File: src/rtl/pipe_stage_reg.sv
// ============================================================================
// pipe_stage_reg : valid/ready inter-stage register with 2-entry skid buffer,
//                  flush-to-bubble, delay-slot tracking and cause merging.
// Revision       : 1.0
// ============================================================================
`default_nettype none

module pipe_stage_reg #(
  parameter int                DATA_W   = 96,
  parameter int                CTRL_W   = 16,
  parameter logic [CTRL_W-1:0] CTRL_RST = {CTRL_W{1'b0}}
) (
  input  logic              clk,
  input  logic              resetn,
  input  logic              i_flush,
  input  logic              i_up_valid,
  output logic              o_up_ready,
  input  logic [DATA_W-1:0] i_up_data,
  input  logic [CTRL_W-1:0] i_up_ctrl,
  input  logic [31:0]       i_up_pc,
  input  logic [31:0]       i_up_instr,
  input  logic              i_up_is_branch,
  input  logic              i_up_bad_addr,
  input  logic              i_up_dmem_we,
  input  logic [4:0]        i_up_except_cause,
  output logic              o_dn_valid,
  input  logic              i_dn_ready,
  output logic [DATA_W-1:0] o_dn_data,
  output logic [CTRL_W-1:0] o_dn_ctrl,
  output logic [31:0]       o_dn_pc,
  output logic [31:0]       o_dn_instr,
  output logic              o_dn_is_branch,
  output logic              o_dn_in_delay_slot,
  output logic [4:0]        o_dn_except_cause,
  output logic [1:0]        o_occupancy
);

  localparam logic [4:0] EXC_CAUSE_ADEL = 5'd4;
  localparam logic [4:0] EXC_CAUSE_ADES = 5'd5;

  typedef struct packed {
    logic [DATA_W-1:0] data;
    logic [CTRL_W-1:0] ctrl;
    logic [31:0]       pc;
    logic [31:0]       instr;
    logic              is_branch;
    logic              in_delay_slot;
    logic [4:0]        cause;
    logic              valid;
  } entry_t;

  entry_t main_q, main_d;
  entry_t skid_q, skid_d;
  entry_t w_in_entry;
  logic   last_br_q, last_br_d;
  logic   up_ready_q;
  logic   w_fire_in;
  logic   w_fire_out;
  logic [4:0] w_cause;

  assign w_fire_in  = i_up_valid & up_ready_q & ~i_flush;
  assign w_fire_out = main_q.valid & i_dn_ready;

  assign w_cause = i_up_bad_addr ? (i_up_dmem_we ? EXC_CAUSE_ADES : EXC_CAUSE_ADEL)
                                 : i_up_except_cause;

  always_comb begin
    w_in_entry               = '0;
    w_in_entry.data          = i_up_data;
    w_in_entry.ctrl          = i_up_ctrl;
    w_in_entry.pc            = i_up_pc;
    w_in_entry.instr         = i_up_instr;
    w_in_entry.is_branch     = i_up_is_branch;
    w_in_entry.in_delay_slot = last_br_q;
    w_in_entry.cause         = w_cause;
    w_in_entry.valid         = 1'b1;
  end

  always_comb begin
    main_d    = main_q;
    skid_d    = skid_q;
    last_br_d = last_br_q;
    if (i_flush) begin
      main_d.valid = 1'b0;
      main_d.ctrl  = CTRL_RST;
      skid_d.valid = 1'b0;
      last_br_d    = 1'b0;
    end else begin
      if (w_fire_in) begin
        last_br_d = i_up_is_branch;
      end
      if (!main_q.valid) begin
        if (w_fire_in) begin
          main_d = w_in_entry;
        end
      end else if (w_fire_out) begin
        if (skid_q.valid) begin
          main_d = skid_q;
          if (w_fire_in) begin
            skid_d = w_in_entry;
          end else begin
            skid_d.valid = 1'b0;
          end
        end else if (w_fire_in) begin
          main_d = w_in_entry;
        end else begin
          main_d.valid = 1'b0;
        end
      end else if (w_fire_in) begin
        // Ready is registered, so one beat can land after downstream stalls.
        skid_d = w_in_entry;
      end
    end
  end

  always_ff @(posedge clk) begin
    if (!resetn) begin
      main_q      <= '0;
      main_q.ctrl <= CTRL_RST;
      skid_q      <= '0;
      skid_q.ctrl <= CTRL_RST;
      last_br_q   <= 1'b0;
      up_ready_q  <= 1'b0;
    end else begin
      main_q      <= main_d;
      skid_q      <= skid_d;
      last_br_q   <= last_br_d;
      up_ready_q  <= ~skid_d.valid;
    end
  end

  assign o_up_ready         = up_ready_q;
  assign o_dn_valid         = main_q.valid;
  assign o_dn_data          = main_q.data;
  assign o_dn_ctrl          = main_q.valid ? main_q.ctrl : CTRL_RST;
  assign o_dn_pc            = main_q.pc;
  assign o_dn_instr         = main_q.instr;
  assign o_dn_is_branch     = main_q.valid & main_q.is_branch;
  assign o_dn_in_delay_slot = main_q.valid & main_q.in_delay_slot;
  assign o_dn_except_cause  = main_q.cause;
  assign o_occupancy        = {1'b0, main_q.valid} + {1'b0, skid_q.valid};

endmodule

`default_nettype wire

File: config.mk
export PLATFORM = asap7
export DESIGN_NAME = pipe_stage_reg
export DESIGN_NICKNAME = d
export VERILOG_FILES = /design/src/rtl/pipe_stage_reg.sv
export SDC_FILE = /design/constraint.sdc
export NUM_CORES = 1
export LEC_CHECK = 0
export ABC_AREA = 0
export BUFFER_PORTS_ARGS = -buffer_cell BUFx2_ASAP7_75t_R
export CORE_AREA = 1.5 1.5 26 26.2
export CORNER = WC
export CTS_BUF_LIST = BUFx8_ASAP7_75t_R
export DETAILED_ROUTE_END_ITERATION = 16
export DIE_AREA = 0 0 27.5 27.7
export GPL_TIMING_DRIVEN = 0
export PLACE_DENSITY = 0.76
export SLEW_MARGIN = 25
export SYNTH_ARGS = -nofsm -noshare
export SYNTH_HDL_FRONTEND = slang
export SYNTH_SLANG_ARGS = --single-unit
File: constraint.sdc
# times in ps, capacitances in fF
create_clock -name clk -period 776 [get_ports clk]
set_clock_uncertainty 20 [all_clocks]
set_input_delay 232.8 -clock clk [delete_from_list [all_inputs] [get_ports clk]]
set_output_delay 232.8 -clock clk [all_outputs]
set_load 1 [all_outputs]
==> metrics.txt, run 1 <==
Netlist cell types 24; drt total wl 6770 um; Residual DRC 0; GPL Wtd Cong ~0.57; synthesized area around 270 um^2; max frequency 1400 MHz; flop and latch count out of synthesis between 300 and 400; Setup Crit Path Kind flip-flop to output port; Setup Viol. Count Final 0; Worst Hold Class flip-flop to flip-flop; initial DRC count 751; core area around 600 um^2; Worst Setup End Kind output port; crit-path max FO 10; WP data required 523 ps; htree depth 2; via count 20,400; Area growth, synth to finish 16.1%; I/O pin total 376; Total Power a little over 900 uW; wire per inst 2.37 um; die height 27.7 um; n_diodes 0; Post-Route Setup TNS 0 ps; DP Worst Slack 99.8 ps; setup repair after global routing missed its margin no; CTS hold repair buffers 0; Cell Count Post-Placement ~2,800; pwr/cell area 2870 nW/um^2; Final Non-Filler Cells 2,853; post-synth net total 2,409; Min Hold Slack 80.4 ps; Seq/Total Area, Yosys 39.6%; Die Width 27.5 um; element type at the critical path start flip-flop; Final Cycle Share 92.0%; fin crit period 714 ps; Final WS setup 61.7 ps; run status finished, final reports clean; full die area 762 um^2; CTS buffer count 46; via/cell ratio around 7.1; # Post-CTS Setup Buffers 0; CTS Sinks 370; CTS tree done; Worst Tran Pin Value 112 ps; Worst EP arrival 461 ps; clock slew at reported path FFs 23 ps; max-slew violations 0; final hold vios 0; Routed Antenna Nets 0; Mean Syn Cell Area 0.123 um^2; worst-case clock buffer depth 3; post-DP HPWL 5200 um; first-pass GRT wire length about 10,000 um; share of cells above drive strength 1 55.8%; Skew-Pair Late Insertion Delay 127 ps; LEAKAGE ~5.2 uW; Root Driver BUFx8; post-CTS resize count 0; vias in the first global route 19,000; worst relative slew slack 64.9%; first-pass detailed-route iteration total 4; Max-Cap Viols 0; Initial Utilization roughly 45%; VDD IR max 0.00101 V; largest net degree at the start of global routing 14; grt ovf 0; Layout Nets between 2,000 and 3,000; gr usage total 10.3%; cell count after synthesis 2,220; YS warnings 1; PortBufs 374; Rows between 90 and 100
[path summary, 6_finish.rpt]
path | start | endpoint | slack (ps) | depth (start not counted)
min reg2reg | main_q[73] | main_q[73] | 80 | 2
min | main_q[73] | main_q[73] | 80 | 2
max reg2reg | skid_q[0] | o_dn_instr[20] | 268 | 8
max | o_dn_valid | o_dn_ctrl[9] | 62 | 5
[cell families after synthesis]
kind of cell | Yosys count | share of synthesized area (%)
and+or+nand+nor | 255 | 8.19
buffers and inverters | 1043 | 26.8
DFF | 370 | 39.6
AOI/OAI and AO/OA | 551 | 25.4
xor gates and xnor gates | 1 | 0.0588
[per-layer routing]
metal / wire (um) / global-route usage (%)
M7: 0 / 0
M6: 0 / 0
M5: 392 / 3.57
M4: 794 / 3.67
M3: 3110 / 20.5
M2: 2470 / 22.8
[synth_stat cells]
| cell type | count | area share, % |
|---|---|---|
| BUFx4f | 7 | 0.30 |
| OA21x2 | 2 | 0.075 |
| BUFx12f | 12 | 1.2 |
| DFFHQNx1 | 370 | 40 |
| OR3x1 | 7 | 0.22 |
| INVx2 | 1 | 0.021 |
| OR4x1 | 1 | 0.037 |
| NOR2x1 | 22 | 0.71 |
| AO221x1 | 174 | 9.3 |
| XOR2x2 | 1 | 0.059 |
| NAND2x1 | 194 | 6.2 |
| BUFx2 | 349 | 9.3 |
| BUFx6f | 6 | 0.32 |
| AO32x1 | 17 | 0.73 |
| AND3x1 | 18 | 0.58 |
| AOI21x1 | 3 | 0.13 |
| AND2x2 | 10 | 0.32 |
| BUFx3 | 307 | 9.9 |
| OR2x2 | 3 | 0.096 |
| INVx3 | 1 | 0.027 |
| OA211x2 | 350 | 15 |
| AO21x2 | 1 | 0.037 |
| AO21x1 | 4 | 0.13 |
| INVx1 | 360 | 5.8 |
[state kept, by name, indices dropped and copies added, names as in the netlist, 5 cells and up]
| register | flops |
|---|---|
| skid_q | 184 |
| o_dn_pc | 32 |
| main_q | 18 |
| o_dn_instr | 32 |
| o_dn_data | 96 |
| o_dn_except_cause | 5 |
[cell type report]
cell class,instances,area (um^2)
plain buffers,681,57.1
clock inverters,20,1.39
clock buffers,57,9.97
repair buffers,374,27.3
well taps,182,5.31
multi-input cells,807,91.7
flip-flops and latches,370,108
inverters,362,15.9
fillers,3050,285
[worst max-delay path, cell delays in order (launching register included)]
cell and delay (ps):
DFFHQNx1 80, BUFx6f 34, BUFx2 61, BUFx2 77, NOR2x1 40, BUFx2 39
[report_power, final]
group          internal, uW  total, uW  switching [uW]
combinational          45.9       88.0            38.0
sequential              457        460            2.60
clock                   199        360             160
[stage by stage]
stage	cell area [um^2]	utilization (%)
after floorplan	273	-
after global placement	305	50.8
after detailed placement	305	50.8
after CTS	317	52.7
after global routing	317	52.7
final	317	52.7
[cell usage in the layout, fill, tap and decap left out, drive strengths merged, types with 3 or more instances in the layout]
master	n
AO21	5
AND3	18
OR2	3
OR3	7
NOR2	22
AO221	174
OA211	350
INV	381
AND2	10
DFFHQN	370
BUF	1112
AO32	17
AOI21	3
NAND2	194
Note: power is estimated with default switching activity, not from simulation.
==> run 2, diff against run 1 <==
--- a/config.mk
+++ b/config.mk
@@ -7,11 +7,11 @@
 export LEC_CHECK = 0
 export ABC_AREA = 0
 export BUFFER_PORTS_ARGS = -buffer_cell BUFx2_ASAP7_75t_R
-export CORE_AREA = 1.5 1.5 26 26.2
+export CORE_AREA = 1.5 1.5 30.7 22.2
 export CORNER = WC
 export CTS_BUF_LIST = BUFx8_ASAP7_75t_R
 export DETAILED_ROUTE_END_ITERATION = 16
-export DIE_AREA = 0 0 27.5 27.7
+export DIE_AREA = 0 0 32.2 23.7
 export GPL_TIMING_DRIVEN = 0
 export PLACE_DENSITY = 0.76
 export SLEW_MARGIN = 25
==> constraint.sdc (replaced) <==
# times in ps, capacitances in fF
create_clock -name clk -period 705 [get_ports clk]
set_clock_uncertainty 20 [all_clocks]
set_input_delay 211.5 -clock clk [delete_from_list [all_inputs] [get_ports clk]]
set_output_delay 211.5 -clock clk [all_outputs]
set_load 1 [all_outputs]
==> run 2 against run 1 <==
  * Worst hold slack got worse by 0.23 ps
  * Clock power is 15% higher
  * Setup slack better by 5.6 ps
==> metrics.txt, run 2 (synthesis gave the netlist of run 1 again) <==
run status finished, final reports clean; final hold vios 0 (unchanged); first-pass detailed-route iteration total 5 (+1); max frequency about 1600 MHz; Max-Cap Viols 0 (unchanged); hold path start main_q[79]; Die Width 32.2 um (+17%); clock slew at reported path FFs 22 ps (about the same); Area growth, synth to finish 16.4%; Largest Register skid_q; CTS tree done; Final Cycle Share around nine tenths; LEAKAGE 5.26 uW (+0.28%); Worst Tran Pin Value 127 ps (+14.9 ps); Worst EP arrival 406 ps (-55 ps); internal power 793 uW (+13%); core area 598 um^2 (-0.44%); post-CTS resize count 0 (unchanged); die height 23.7 um (-14%); initial DRC count 644 (-14%); power share of the combinational group 9.5% (-0.2 points); Worst Setup End Kind output port; worst relative slew slack 60.3% (-4.7 points); vias in the first global route 19,000 (-0.14%); Critical R2R Launch skid_q[0]; crit-path max FO 19 (+9); CTS hold repair buffers 0 (unchanged); first-pass GRT wire length 10,300 um (+1.5%); worst-case clock buffer depth 3 (unchanged); Seq pwr share 49.7% (-1.0 points); VDD IR max 0.00118 V (+17%); # Post-CTS Setup Buffers 0 (unchanged); reg2reg end skid_q[168]; Root Driver BUFx8; Worst Hold Class flip-flop to flip-flop; switching share of power 21.6% (-0.50 points); Layout Nets 2,830 (-0.035%); Routed Antenna Nets 0 (unchanged); Rows 76 (-16%); pwr/cell area 3210 nW/um^2 (+12%); max-slew violations 0 (unchanged); I/O pin total 376 (unchanged); commonest non-fill, non-tap cell in the layout BUFx2; Total Power 1020 uW (+12%); Worst Hold Depth 2 (unchanged); design area 317 um^2 (+0.27%); R2R depth 9 (+1); slack of the worst reg-to-reg path 198 ps (-70 ps); PortBufs 374 (unchanged); Hold EP main_q[79]; htree depth 2 (unchanged); n_diodes 0 (unchanged); WP data required 474 ps (-50 ps); via/cell ratio 7.16 (+0.32%); largest net degree at the start of global routing 12 (-2); fin crit period between 600 and 700 ps; wire per inst 2.39 um (+0.86%); fillers 2,897 (-5.0%); Initial Utilization 45.6% (+0.20 points); share of cells above drive strength 1 55.7% (-0.10 points); switching power 220 uW (+9.6%); gr usage total 10.5% (+0.19 points); element type at the critical path start flip-flop; post-DP HPWL 5270 um (+1.5%); via count 20,500 (+0.81%); full die area 763 um^2 (+0.18%); clock share of power 40.8% (+1.2 points); CTS buffer count 46 (unchanged); most frequent cells in the layout 721 x BUFx2, 375 x INVx1, 370 x DFFHQNx1; Residual DRC 0 (unchanged); Setup Viol. Count Final 0 (unchanged); drt total wl 6860 um (+1.4%); CTS Sinks 370 (unchanged); grt ovf 0 (unchanged); setup repair after global routing missed its margin no; Setup Crit Path Kind flip-flop to output port; DP Area 305 um^2 (about the same); Skew-Pair Late Insertion Delay 122 ps (-5 ps); GPL Wtd Cong 0.576 (+0.68%); max reg flops 184 (unchanged); Post-Route Setup TNS 0 ps (unchanged)
==> run 2: changes by cell type in the layout (fill, tap and decap cells not counted) <==
cell / previous run / this run
BUFx2: 723 / 721
INVx3: 2 / 3
BUFx8: 57 / 63
INVx2: 8 / 4
CKINVDCx6p67: 1 / 0
INVx6: 1 / 0
BUFx3: 307 / 308
INVx1: 370 / 375
==> run 2: how the worst max path moves through the flow <==
stage / start / end / slack, ps / depth (start not counted)
after floorplan: i_dn_ready / o_dn_data[47] / 137 / 9
after global placement: i_dn_ready / o_dn_pc[29] / 54 / 9
after detailed placement: i_dn_ready / o_dn_data[1] / 52 / 9
after CTS: o_dn_valid / o_dn_ctrl[6] / 7 / 5
after global routing: o_dn_valid / o_dn_ctrl[3] / 39 / 4
final: o_dn_valid / o_dn_ctrl[3] / 67 / 4
==> run 2: power by group through the flow <==
stage,Sequential [uW],Combinational [uW],Clock (uW)
after floorplan,523,60.6,0
after global placement,523,95.6,0
after detailed placement,523,96.6,0
after CTS,507,97.0,420
after global routing,507,102,437
final,507,96.9,415
==> run 2: worst max-delay path, stage by stage (launching register included) <==
cell and delay (ps):
DFFHQNx1 80, BUFx6f 34, BUFx3 68, NOR2x1 50, BUFx2 43
==> run 2: per-stage QoR <==
step	cells	setup slack (ps)	utilization, %	hold slack [ps]
final	2867	67.3	53.0	80.2
after global routing	2867	38.6	53.0	84.0
after CTS	2868	7.48	53.0	80.8
after detailed placement	2785	52.1	51.0	79.8
after global placement	2785	54.1	51.0	79.7
after floorplan	2220	137	-	76.8
==> run 2: final cells by class <==
| cell class | instances | area (um^2) | area share [%] |
|---|---|---|---|
| Sequential cell | 370 | 108 | 34.0 |
| Multi-Input combinational cell | 807 | 91.7 | 28.9 |
| Buffer | 680 | 57.1 | 18.0 |
| Timing Repair Buffer | 374 | 27.3 | 8.59 |
| Inverter | 362 | 15.9 | 5.00 |
| Clock buffer | 63 | 11.0 | 3.47 |
| Tap cell | 191 | 5.57 | 1.76 |
| Clock inverter | 20 | 0.977 | 0.308 |
==> run 2: layer usage <==
layer / vias to the layer above / GRT usage (%) / wire length, um
M1: 7802 / - / -
M2: 10700 / 23.6 / 2460
M4: 385 / 4.51 / 954
M3: 1628 / 19.4 / 2950
M7: - / 0 / 0
M5: 6 / 4.35 / 491
M6: 0 / 0 / 0
